==> src/rtl/uart_rx_deserializer_if.sv <==
// Receive-side bundle between the UART deserializer and its environment.
// master: the deserializer (drives the FIFO write side and status pulses).
// slave:  the line/FIFO side (drives RX, Enable_rx and Full).
interface uart_rx_deserializer_if #(
    parameter int unsigned DataBits = 8
);
    logic                RX;
    logic                Enable_rx;
    logic                Full;
    logic [DataBits-1:0] RX_data;
    logic                RX_valid;
    logic                Frame_err;
    logic                Parity_err;
    logic                Overrun;
    logic                Busy;

    modport master (
        input  RX, Enable_rx, Full,
        output RX_data, RX_valid, Frame_err, Parity_err, Overrun, Busy
    );

    modport slave (
        output RX, Enable_rx, Full,
        input  RX_data, RX_valid, Frame_err, Parity_err, Overrun, Busy
    );
endinterface

==> src/rtl/uart_rx_deserializer.sv <==
// UART receive front end: synchronises RX, frames it and de-serialises into a word.
// Emits a one-cycle FIFO write strobe, or one error pulse, per frame.
module uart_rx_deserializer #(
    parameter int unsigned C_BAUDRATE    = 115_200,
    parameter int unsigned C_SYSTEM_FREQ = 50_000_000,
    parameter int unsigned C_DATA_BITS   = 8,
    parameter int unsigned C_USE_PARITY  = 0,
    parameter int unsigned C_ODD_PARITY  = 0
) (
    input logic                    Clk,
    input logic                    Reset,
    uart_rx_deserializer_if.master bus
);
    localparam int unsigned ClksPerBit = C_SYSTEM_FREQ / C_BAUDRATE;
    localparam int unsigned Half       = ClksPerBit / 2;
    localparam int unsigned CntW       = (ClksPerBit > 1) ? $clog2(ClksPerBit) : 1;
    localparam int unsigned BitW       = $clog2(C_DATA_BITS + 1);
    localparam logic [CntW-1:0] CntHalf = CntW'(Half - 1);
    localparam logic [CntW-1:0] CntLast = CntW'(ClksPerBit - 1);
    localparam logic [BitW-1:0] BitLast = BitW'(C_DATA_BITS - 1);
    localparam logic            OddBit  = (C_ODD_PARITY != 0);

    typedef enum logic [2:0] {
        StIdle, StStart, StData, StParity, StStop, StWaitIdle
    } state_e;

    state_e                 state_q, state_d;
    logic [CntW-1:0]        cnt_q, cnt_d;
    logic [BitW-1:0]        bit_q, bit_d;
    logic [C_DATA_BITS-1:0] shift_q, shift_d;
    logic [C_DATA_BITS-1:0] rx_data_q, rx_data_d;
    logic                   par_err_q, par_err_d;
    logic                   valid_q, valid_d;
    logic                   frame_q, frame_d;
    logic                   parity_q, parity_d;
    logic                   overrun_q, overrun_d;
    logic                   rx_meta_q, rx_s_q;

    // Two-flop synchroniser; idle-high reset so no false start after reset.
    always_ff @(posedge Clk or posedge Reset) begin
        if (Reset) begin
            rx_meta_q <= 1'b1;
            rx_s_q    <= 1'b1;
        end else begin
            rx_meta_q <= bus.RX;
            rx_s_q    <= rx_meta_q;
        end
    end

    // Frame state, timing counters and registered outputs.
    always_ff @(posedge Clk or posedge Reset) begin
        if (Reset) begin
            state_q   <= StIdle;
            cnt_q     <= '0;
            bit_q     <= '0;
            shift_q   <= '0;
            rx_data_q <= '0;
            par_err_q <= 1'b0;
            valid_q   <= 1'b0;
            frame_q   <= 1'b0;
            parity_q  <= 1'b0;
            overrun_q <= 1'b0;
        end else begin
            state_q   <= state_d;
            cnt_q     <= cnt_d;
            bit_q     <= bit_d;
            shift_q   <= shift_d;
            rx_data_q <= rx_data_d;
            par_err_q <= par_err_d;
            valid_q   <= valid_d;
            frame_q   <= frame_d;
            parity_q  <= parity_d;
            overrun_q <= overrun_d;
        end
    end

    // Next-state: half-bit start check, then one sample per bit period.
    always_comb begin
        state_d   = state_q;
        cnt_d     = cnt_q;
        bit_d     = bit_q;
        shift_d   = shift_q;
        rx_data_d = rx_data_q;
        par_err_d = par_err_q;
        valid_d   = 1'b0;
        frame_d   = 1'b0;
        parity_d  = 1'b0;
        overrun_d = 1'b0;
        unique case (state_q)
            StIdle: begin
                cnt_d = '0;
                if (bus.Enable_rx && !rx_s_q) begin
                    state_d = StStart;
                end
            end
            StStart: begin
                if (cnt_q == CntHalf) begin
                    cnt_d = '0;
                    if (rx_s_q) begin
                        state_d = StIdle;
                    end else begin
                        bit_d     = '0;
                        par_err_d = 1'b0;
                        state_d   = StData;
                    end
                end else begin
                    cnt_d = cnt_q + 1'b1;
                end
            end
            StData: begin
                if (cnt_q == CntLast) begin
                    cnt_d   = '0;
                    shift_d = {rx_s_q, shift_q[C_DATA_BITS-1:1]};
                    if (bit_q == BitLast) begin
                        state_d = (C_USE_PARITY != 0) ? StParity : StStop;
                    end else begin
                        bit_d = bit_q + 1'b1;
                    end
                end else begin
                    cnt_d = cnt_q + 1'b1;
                end
            end
            StParity: begin
                if (cnt_q == CntLast) begin
                    cnt_d     = '0;
                    par_err_d = (rx_s_q != ((^shift_q) ^ OddBit));
                    state_d   = StStop;
                end else begin
                    cnt_d = cnt_q + 1'b1;
                end
            end
            StStop: begin
                if (cnt_q == CntLast) begin
                    cnt_d = '0;
                    // Exactly one outcome per frame, framing error first.
                    if (!rx_s_q) begin
                        frame_d = 1'b1;
                        state_d = StWaitIdle;
                    end else if (par_err_q) begin
                        parity_d = 1'b1;
                        state_d  = StIdle;
                    end else if (bus.Full) begin
                        overrun_d = 1'b1;
                        state_d   = StIdle;
                    end else begin
                        valid_d   = 1'b1;
                        rx_data_d = shift_q;
                        state_d   = StIdle;
                    end
                end else begin
                    cnt_d = cnt_q + 1'b1;
                end
            end
            StWaitIdle: begin
                // Swallow a break so it reports only one framing error.
                if (rx_s_q) begin
                    state_d = StIdle;
                end
            end
            default: state_d = StIdle;
        endcase
    end

    assign bus.RX_data    = rx_data_q;
    assign bus.RX_valid   = valid_q;
    assign bus.Frame_err  = frame_q;
    assign bus.Parity_err = parity_q;
    assign bus.Overrun    = overrun_q;
    assign bus.Busy       = (state_q != StIdle);
endmodule

==> src/flat_wrapper.sv <==
// flat-port wrapper written by rule: the top's interface ports become plain ports
module uart_rx_deserializer_flat 
#(
    parameter int unsigned C_BAUDRATE    = 115_200,
    parameter int unsigned C_SYSTEM_FREQ = 50_000_000,
    parameter int unsigned C_DATA_BITS   = 8,
    parameter int unsigned C_USE_PARITY  = 0,
    parameter int unsigned C_ODD_PARITY  = 0
)
  (Clk, Reset, bus_RX, bus_Enable_rx, bus_Full, bus_RX_data, bus_RX_valid, bus_Frame_err, bus_Parity_err, bus_Overrun, bus_Busy);
  uart_rx_deserializer_if #(.DataBits(8)) bus_i ();
  input logic Clk;
  input logic Reset;
  input wire logic [$bits(bus_i.RX)-1:0] bus_RX;
  input wire logic [$bits(bus_i.Enable_rx)-1:0] bus_Enable_rx;
  input wire logic [$bits(bus_i.Full)-1:0] bus_Full;
  output wire logic [$bits(bus_i.RX_data)-1:0] bus_RX_data;
  output wire logic [$bits(bus_i.RX_valid)-1:0] bus_RX_valid;
  output wire logic [$bits(bus_i.Frame_err)-1:0] bus_Frame_err;
  output wire logic [$bits(bus_i.Parity_err)-1:0] bus_Parity_err;
  output wire logic [$bits(bus_i.Overrun)-1:0] bus_Overrun;
  output wire logic [$bits(bus_i.Busy)-1:0] bus_Busy;
  assign bus_i.RX = bus_RX;
  assign bus_i.Enable_rx = bus_Enable_rx;
  assign bus_i.Full = bus_Full;
  assign bus_RX_data = bus_i.RX_data;
  assign bus_RX_valid = bus_i.RX_valid;
  assign bus_Frame_err = bus_i.Frame_err;
  assign bus_Parity_err = bus_i.Parity_err;
  assign bus_Overrun = bus_i.Overrun;
  assign bus_Busy = bus_i.Busy;
  uart_rx_deserializer #(.C_BAUDRATE(C_BAUDRATE), .C_SYSTEM_FREQ(C_SYSTEM_FREQ), .C_DATA_BITS(C_DATA_BITS), .C_USE_PARITY(C_USE_PARITY), .C_ODD_PARITY(C_ODD_PARITY)) u_core (.Clk(Clk), .Reset(Reset), .bus(bus_i));
endmodule
==> config.mk <==
export PLATFORM = asap7
export DESIGN_NAME = uart_rx_deserializer_flat
export DESIGN_NICKNAME = d
export VERILOG_FILES = /design/src/rtl/uart_rx_deserializer_if.sv /design/src/rtl/uart_rx_deserializer.sv /design/src/flat_wrapper.sv
export SDC_FILE = /design/constraint.sdc
export NUM_CORES = 1
export LEC_CHECK = 0
export BUFFER_PORTS_ARGS = -buffer_cell BUFx2_ASAP7_75t_R
export CAP_MARGIN = 5
export CORE_MARGIN = 0.5
export CORE_UTILIZATION = 40
export CORNER = TC
export DETAILED_ROUTE_END_ITERATION = 6
export PLACE_DENSITY = 0.69
export SLEW_MARGIN = 20
export SYNTH_ARGS = -nofsm -noshare
export SYNTH_HDL_FRONTEND = slang
export SYNTH_SLANG_ARGS = --single-unit
==> constraint.sdc <==
# times in ps, capacitances in fF
create_clock -name Clk -period 370 [get_ports Clk]
set_input_delay 18.5 -clock Clk [delete_from_list [all_inputs] [get_ports Clk]]
set_output_delay 18.5 -clock Clk [all_outputs]
set_load 2 [all_outputs]
==> flow_summary.ini, run 1 <==
[cts]
cts_tree = done
cts_buffers = 5
cts_root_buf = BUFx2
cts.htree.levels = 2
cts_max_path_buffers = 2
clock_latency_ps = 55
clkSinkCount = 39
cts_setup_buffers = 0
clk_transition_reported_paths_ps = 39

[critical_path]
critPathLaunch = u_core.state_q[1]
cp_max_fo = 9
worst_ep_arrival_time_ps = 354
slowest_stage = DFFASRHQNx1
cp_num_cells = 5
critical_path_class = flop to flop
cp.required_ps = 407
worst_r2r_startpoint = u_core.state_q[1]
cp_cell_sequence = AOI21x1 > OR5x1 > OR5x1 > NAND2x1 > AND3x2
max_stage_delay_ps = 96
cp_num_buf_inv = 0
worstSetupStartpointType = flop
crit_path_frequent_cell = OR5x1
cp-end-kind = flop
rr_worst_depth = 5
cpLargestDelayFamily = simple AND/OR/NAND/NOR gates

[floorplan]
initial_utilization = 0.404
die_h_um = 9.95
core_um2 = 79.4
ios = 18
die_width_um = 9.95
placementRows = 33
die_area_um2 = 99.0

[logic_synthesis]
syn_area_um2 = 32.1
synth-simple-area-share = 0.231
yosys_warnings = 1
synth_cell_type_count = 34
synth_area_leaders = DFFASRHQNx1 (46%), AOI21x1 (6.9%), INVx1 (4.2%), AND2x2 (4.1%), XNOR2x2 (4.0%)
synth-xor-area-share = 0.0450
ys_seq_area_frac = 0.461
async_flop_share = 1.00
avgSynthCellArea_um2 = 0.149
synth_compound_gate_area_share = 0.196
synth_top_area_cell = DFFASRHQNx1
syn_inst = 215
ys_ff_latch = 39
synthFlopType = DFFASRHQNx1
synthAdderAreaFrac = 0
synth_comb_area_leader = simple AND/OR/NAND/NOR gates
ys_top_cells_by_count = DFFASRHQNx1 (39), INVx1 (31), AOI21x1 (19), AND2x2 (15), AND3x1 (14)
synth.most_common_cell = DFFASRHQNx1
yosysTopAreaCellShare = 0.461

[pwr]
leakage_uw = 0.0268
seq_power_share = 0.403
switching_power_uw = 92.8
p_comb_frac = 0.287
peakVddDrop_mv = 1.96
sw_frac_of_total = 0.383
intPower_uw = 149
power_density_nw_per_um2 = 6440
clkPwrFrac = 0.309

[layout]
n_fill_cell = 419
nets = 282
diodes = 0
drive_gt1_frac = 0.284
fin_area_um2 = 37.6
stdcell_count = 344
syn_to_final_growth_pct = 17.2

[drt]
routed_wl_um = 490
wl_m3_um = 255
drtIter0Drc = 77
drc = 0
top_layer = M5
wl_m4_um = 24
num_vias = 2072
vias_per_cell = 6.02
drt-pass1-iter-count = 3
m2_length_um = 200
routedWlPerCell_um = 1.42
antenna_left = 0

[place]
dpl.hpwl_um = 370
globalplace.congestion = 0.539
io_buffers = 17
placedInstanceArea_um2 = 36.4
placed_cells = 331

[timing]
maxSlewViolCount = 0
finalSetupTns_ps = 0
period_needed_ps = 317
slew_headroom = 0.620
finalHoldViolCount = 0
fmax_mhz = 3160
finalSetupViolCount = 0
tightestPinTransition_ps = 122
clock_skew_ps = 5.86
period_share = 0.856
rsz0062_at_grt = false

[job]
max_cap_violations = 0

[outcome]
run_status = completed

[grt]
grt_pass1_wl_um = 854
grt_max_degree = 27
track_usage = 0.0657
grt.overflow.total = 0
grt_pass1_vias = 1966

[min_path]
hold_class = input pin to async pin
-- what timing repair did --
action / 4_1_cts / 5_1_grt
gates resized for setup: 0 / 0
hold buffers: 5 / 0
hold endpoints to repair: 13 / 0
-- power by group through the flow --
stage / clock (uW) / sequential, uW / combinational (uW)
global placement: 0 / 101 / 68.7
floorplan: 0 / 98.4 / 61.8
global route: 80.0 / 98.6 / 73.7
finish: 74.9 / 97.7 / 69.6
CTS: 75.9 / 97.7 / 69.8
detailed placement: 0 / 101 / 68.8
-- cell families after synthesis --
| kind of cell | Yosys count |
|---|---|
| AOI/OAI and AO/OA | 49 |
| xor gates and xnor gates | 9 |
| buffers and inverters | 39 |
| DFF | 39 |
| other | 1 |
| and+or+nand+nor | 78 |
-- per-stage QoR --
step | setup slack, ps | hold slack (ps) | utilization | total power (uW)
after floorplan | 83.5 | 8.12 | - | 160
after global placement | 66.7 | 24.3 | 0.459 | 170
after detailed placement | 62.7 | 24.3 | 0.459 | 170
after CTS | 56.6 | 3.31 | 0.473 | 244
after global routing | 45.5 | 3.80 | 0.473 | 252
final | 53.2 | 3.25 | 0.473 | 242
-- registers in the layout, indices dropped and copies added, names as in the netlist --
register	flops
u_core.bit_q	4
u_core.bus.Frame_err	1
u_core.bus.Overrun	1
u_core.bus.Parity_err	1
u_core.bus.RX_data	8
u_core.bus.RX_valid	1
u_core.cnt_q	9
u_core.par_err_q	1
u_core.rx_meta_q	1
u_core.rx_s_q	1
u_core.shift_q	8
u_core.state_q	3
-- cell usage in the layout, fill, tap and decap left out, types with 4 or more instances in the layout --
master | Yosys | layout
AND2x2 | 15 | 15
AND3x1 | 14 | 14
AND4x1 | 6 | 6
AOI21x1 | 19 | 19
BUFx2 | 5 | 27
DFFASRHQNx1 | 39 | 39
INVx1 | 31 | 31
NAND2x1 | 12 | 12
NOR2x1 | 4 | 4
OA21x2 | 9 | 9
OAI21x1 | 4 | 4
OR3x1 | 7 | 7
OR4x1 | 6 | 6
OR5x1 | 6 | 6
TIEHIx1 | 1 | 39
XNOR2x2 | 8 | 8
-- worst reg2reg max path: stages (launching register included) --
cell         delay (ps)
DFFASRHQNx1          96
AOI21x1              32
OR5x1                67
OR5x1                61
NAND2x1              15
AND3x2               29
-- final timing paths --
| path | slack [ps] | endpoint |
|---|---|---|
| worst min register to register | 41 | u_core.rx_s_q |
| min in group Clk | 9 | u_core.bus.Overrun |
| worst min-delay path | 3 | u_core.cnt_q[1] |
| worst max-delay path | 53 | u_core.cnt_q[8] |
| max in group asynchronous | 267 | u_core.bus.Frame_err |
| worst max register to register | 53 | u_core.cnt_q[8] |
-- per-layer routing --
| metal | track usage | up-vias |
|---|---|---|
| M1 | - | 823 |
| M7 | 0 | - |
| M6 | 0 | 0 |
| M5 | 0.0176 | 0 |
| M2 | 0.153 | 1166 |
| M4 | 0.0161 | 15 |
| M3 | 0.134 | 68 |
-- area by class of cell --
class / count / area (um2) / area share
multi-input cells: 136 / 15.1 / 0.403
flip-flops and latches: 39 / 14.8 / 0.393
well taps: 66 / 1.92 / 0.0512
repair buffers: 25 / 1.87 / 0.0497
tie cells: 39 / 1.71 / 0.0454
inverters: 31 / 1.36 / 0.0361
clock buffers: 7 / 0.714 / 0.0190
clock inverters: 1 / 0.0875 / 0.00233
Note: power is estimated with default switching activity, not from simulation.
==> run 2, diff against run 1 <==
BUFFER_PORTS_ARGS = -buffer_cell BUFx4_ASAP7_75t_R   (was -buffer_cell BUFx2_ASAP7_75t_R)
==> flow_summary.ini, run 2 (synthesis results as in run 1) <==
[timing]
rsz0062_at_grt = false
period_needed_ps = 316
slew_headroom = 0.571
finalHoldViolCount = 0
finalSetupViolCount = 0
tightestPinTransition_ps = 137
clock_skew_ps = 5.72
period_share = 0.854
maxSlewViolCount = 0
finalSetupTns_ps = 0
fmax_mhz = 3170

[cts]
cts_buffers = 5
cts_tree = done
clock_latency_ps = 55
cts_resized = 0
cts.htree.levels = 2
cts_root_buf = BUFx2
clkSinkCount = 39
cts_setup_buffers = 0
clk_transition_reported_paths_ps = 40
cts_max_path_buffers = 2

[floorplan]
placementRows = 33
core_um2 = 79.4
die_area_um2 = 99.0
die_h_um = 9.95
die_width_um = 9.95
ios = 18
initial_utilization = 0.404

[pwr]
power_density_nw_per_um2 = 6430
leakage_uw = 0.0283
power.total_uw = 245
peakVddDrop_mv = 2.11

[drt]
num_vias = 2098
top_layer = M5
routed_wl_um = 506
drt-pass1-iter-count = 3
wl_m3_um = 262
drc = 0
wl_m4_um = 31
m2_length_um = 198
drtIter0Drc = 64
routedWlPerCell_um = 1.47
antenna_left = 0
vias_per_cell = 6.10

[grt]
grt_pass1_vias = 1921
grt.overflow.total = 0
grt_pass1_wl_um = 851
track_usage = 0.0670
grt_max_degree = 25

[outcome]
run_status = completed

[place]
dpl.hpwl_um = 378
placed_cells = 331
placedInstanceArea_um2 = 36.9
globalplace.congestion = 0.545
io_buffers = 17

[layout]
syn_to_final_growth_pct = 18.7
nets = 282
fin_area_um2 = 38.1
top_register = u_core.cnt_q
largest_reg_flops = 9
diodes = 0
mostFrequentLayoutCells = DFFASRHQNx1 (39), TIEHIx1 (39), INVx1 (31)
stdcell_count = 344
drive_gt1_frac = 0.284

[min_path]
hold_class = input pin to async pin

[job]
max_cap_violations = 0

[critical_path]
cp_max_fo = 9
cp-end-kind = flop
cp.required_ps = 407
worstSetupStartpointType = flop
worst_ep_arrival_time_ps = 352
rr_worst_depth = 5
critical_path_class = flop to flop
-- run 2: cell count changes in the layout (fill, tap and decap cells not counted) --
cell   previous run  this run
BUFx4             0        17
BUFx2            27        10
-- run 2: worst paths after layout --
path / from / end / slack (ps)
setup / recovery: u_core.state_q[1] / u_core.cnt_q[8] / 54
hold / removal: Reset / u_core.cnt_q[1] / 15
setup reg to reg: u_core.state_q[1] / u_core.cnt_q[8] / 54
hold reg to reg: u_core.rx_meta_q / u_core.rx_s_q / 42
max in group asynchronous: Reset / u_core.bus.RX_data[4] / 252
min in group Clk: bus_RX / u_core.rx_meta_q / 17
-- run 2: critical path, cell delays in order, from the launching register on --
cell,delay [ps]
DFFASRHQNx1,95
AOI21x1,31
OR5x1,66
OR5x1,60
NAND2x1,15
AND3x2,30
-- run 2: per-stage QoR --
stage	utilization	hold slack, ps	worst slack [ps]
final	0.480	14.8	54.1
after global routing	0.480	11.7	46.6
after CTS	0.479	0.986	56.9
after detailed placement	0.465	31.1	63.9
after global placement	0.465	31.2	68.2
after floorplan	-	8.12	83.5
-- run 2: timing repair --
item	in CTS	in global routing
hold buffers	4	1
endpoints found under the setup margin	0	0
hold endpoints to repair	7	1
-- run 2: power by group --
group          total (uW)  switching [uW]  internal [uW]  leakage [uW]
logic                72.4            42.6           29.7        0.0213
registers            97.5            9.47           88.0       0.00615
clock network        75.0            41.9           33.1      0.000921
total                 245            94.0            151        0.0283
-- run 2: area by class of cell --
| type | count | area [um2] |
|---|---|---|
| multi-input combinational | 136 | 15.1 |
| tie | 39 | 1.71 |
| timing repair buffer | 25 | 2.36 |
| clock inverter | 1 | 0.0875 |
| inverter | 31 | 1.36 |
| clock buffer | 7 | 0.714 |
| sequential | 39 | 14.8 |
| fill | 413 | 41.3 |
| tap | 66 | 1.92 |
-- run 2: per-layer routing --
metal,vias to the layer above,GRT usage
M7,-,0
M6,0,0
M5,0,0.0198
M4,20,0.0195
M1,823,-
M2,1169,0.150
M3,86,0.137
==> run 3, diff against run 2 <==
PLACE_DENSITY = 0.71   (was 0.69)
clock period = 290 ps   (was 370 ps; I/O delays follow)
==> flow_summary.ini, run 3 (synthesis results as in run 1) <==
[floorplan]
placementRows = 33
die_width_um = 9.95
die_h_um = 9.95
die_area_um2 = 99.0
ios = 18
initial_utilization = 0.404
core_um2 = 79.4

[timing]
slew_headroom = 0.618
finalHoldViolCount = 0
tightestPinTransition_ps = 122
period_share = 0.974
fmax_mhz = 3540
rsz0062_at_grt = false
finalSetupTns_ps = 0
maxSlewViolCount = 0
clock_skew_ps = 5.26
timing.final.ws_setup_ps = 7.50
finalSetupViolCount = 0
period_needed_ps = 283
whs_ps = 5.04

[pwr]
peakVddDrop_mv = 2.87
power_density_nw_per_um2 = 7960
power.total_uw = 320
leakage_uw = 0.0330

[cts]
clock_latency_ps = 55
cts_max_path_buffers = 2
cts.htree.levels = 2
cts_root_buf = BUFx2
cts_buffers = 5
cts_tree = done
cts_setup_buffers = 0
clk_transition_reported_paths_ps = 38
clkSinkCount = 39

[critical_path]
worst_ep_arrival_time_ps = 320
crit_path_frequent_cell = BUFx3
worst_r2r_startpoint = u_core.state_q[2]
rrSetupSlack_ps = 7
slowest_stage = DFFASRHQNx1
critical_path_class = flop to flop
cp_cell_sequence = BUFx3 > AND2x2 > AO22x1 > AO32x1 > BUFx3 > AO211x2 > AO21x1
cp_num_buf_inv = 2
max_stage_delay_ps = 78
worstSetupStartpointType = flop
rr_worst_depth = 7
reg2reg_to = u_core.state_q[1]
cp-end-kind = flop
cpLargestDelayFamily = compound AO/OA/AOI/OAI gates
cp.required_ps = 328
cp_max_fo = 9

[place]
place_ws_ps = 10.2
placedInstanceArea_um2 = 39.1
globalplace.congestion = 0.539
dpl.hpwl_um = 407
io_buffers = 17

[job]
max_cap_violations = 0

[grt]
track_usage = 0.0714
grt_max_degree = 28
grt_pass1_vias = 2080
grt.overflow.total = 0
grt_pass1_wl_um = 913

[layout]
mostFrequentLayoutCells = DFFASRHQNx1 (39), TIEHIx1 (39), INVx1 (31)
largest_reg_flops = 9
n_fill_cell = 435
fin_area_um2 = 40.2
register_area_um2 = 14.8
drive_gt1_frac = 0.341
diodes = 0
syn_to_final_growth_pct = 25.5
multi_input_area_um2 = 15.1
top_register = u_core.cnt_q
nets = 306

[min_path]
hold_class = input pin to async pin

[drt]
drc = 0
antenna_left = 0
drtIter0Drc = 33
routed_wl_um = 537
vias_per_cell = 6.10
num_vias = 2245
routedWlPerCell_um = 1.46
drt-pass1-iter-count = 3

[outcome]
run_status = completed
## run 3: changes by cell type in the layout (fill, tap and decap cells not counted)
| cell | change |
|---|---|
| BUFx10 | +1 |
| INVx4 | +1 |
| BUFx3 | +22 |
| BUFx6f | +2 |
| BUFx8 | -2 |
## run 3: area by class of cell
| type | instances | share of cell area |
|---|---|---|
| inverters | 31 | 0.0337 |
| flip-flops and latches | 39 | 0.368 |
| well taps | 66 | 0.0478 |
| clock buffers | 6 | 0.0141 |
| multi-input cells | 136 | 0.376 |
| repair buffers | 49 | 0.114 |
| tie cells | 39 | 0.0424 |
| clock inverters | 2 | 0.00435 |
## run 3: metrics by stage
| stage | utilization | std cells |
|---|---|---|
| CTS | 0.507 | 368 |
| floorplan | - | 253 |
| detailed placement | 0.493 | 355 |
| global route | 0.507 | 368 |
| global placement | 0.493 | 355 |
| finish | 0.507 | 368 |
## run 3: power breakdown
part / switching (uW) / internal (uW) / leakage (uW)
sequential: 11.5 / 112 / 0.00615
combinational: 58.3 / 46.2 / 0.0260
clock: 56.6 / 35.4 / 0.000853
## run 3: repair_timing
action | CTS | global route
hold buffers | 5 | 0
endpoints found under the hold margin | 12 | 0
gates resized for setup | 0 | 0
## run 3: worst max-delay path by stage
stage	endpoint	cells past startpoint	from
floorplan	u_core.state_q[2]	6	u_core.cnt_q[6]
global placement	u_core.bus.RX_data[6]	5	u_core.state_q[1]
detailed placement	u_core.bus.RX_data[3]	5	u_core.state_q[1]
CTS	u_core.bus.RX_data[3]	5	u_core.state_q[1]
global route	u_core.bus.RX_data[3]	5	u_core.state_q[1]
finish	u_core.state_q[1]	7	u_core.state_q[2]
## run 3: worst register-to-register path, stage delays in order (launching register included)
cell         delay, ps
DFFASRHQNx1         78
BUFx3               35
AND2x2              26
AO22x1              23
AO32x1              36
BUFx3               25
AO211x2             22
AO21x1              20
## run 3: metal layers
layer / vias up / wire [um] / GRT usage
M3: 88 / 274 / 0.142
M1: 871 / - / -
M4: 15 / 35 / 0.0157
M7: - / 0 / 0
M6: 0 / 0 / 0
M5: 0 / 13 / 0.0228
M2: 1271 / 212 / 0.168
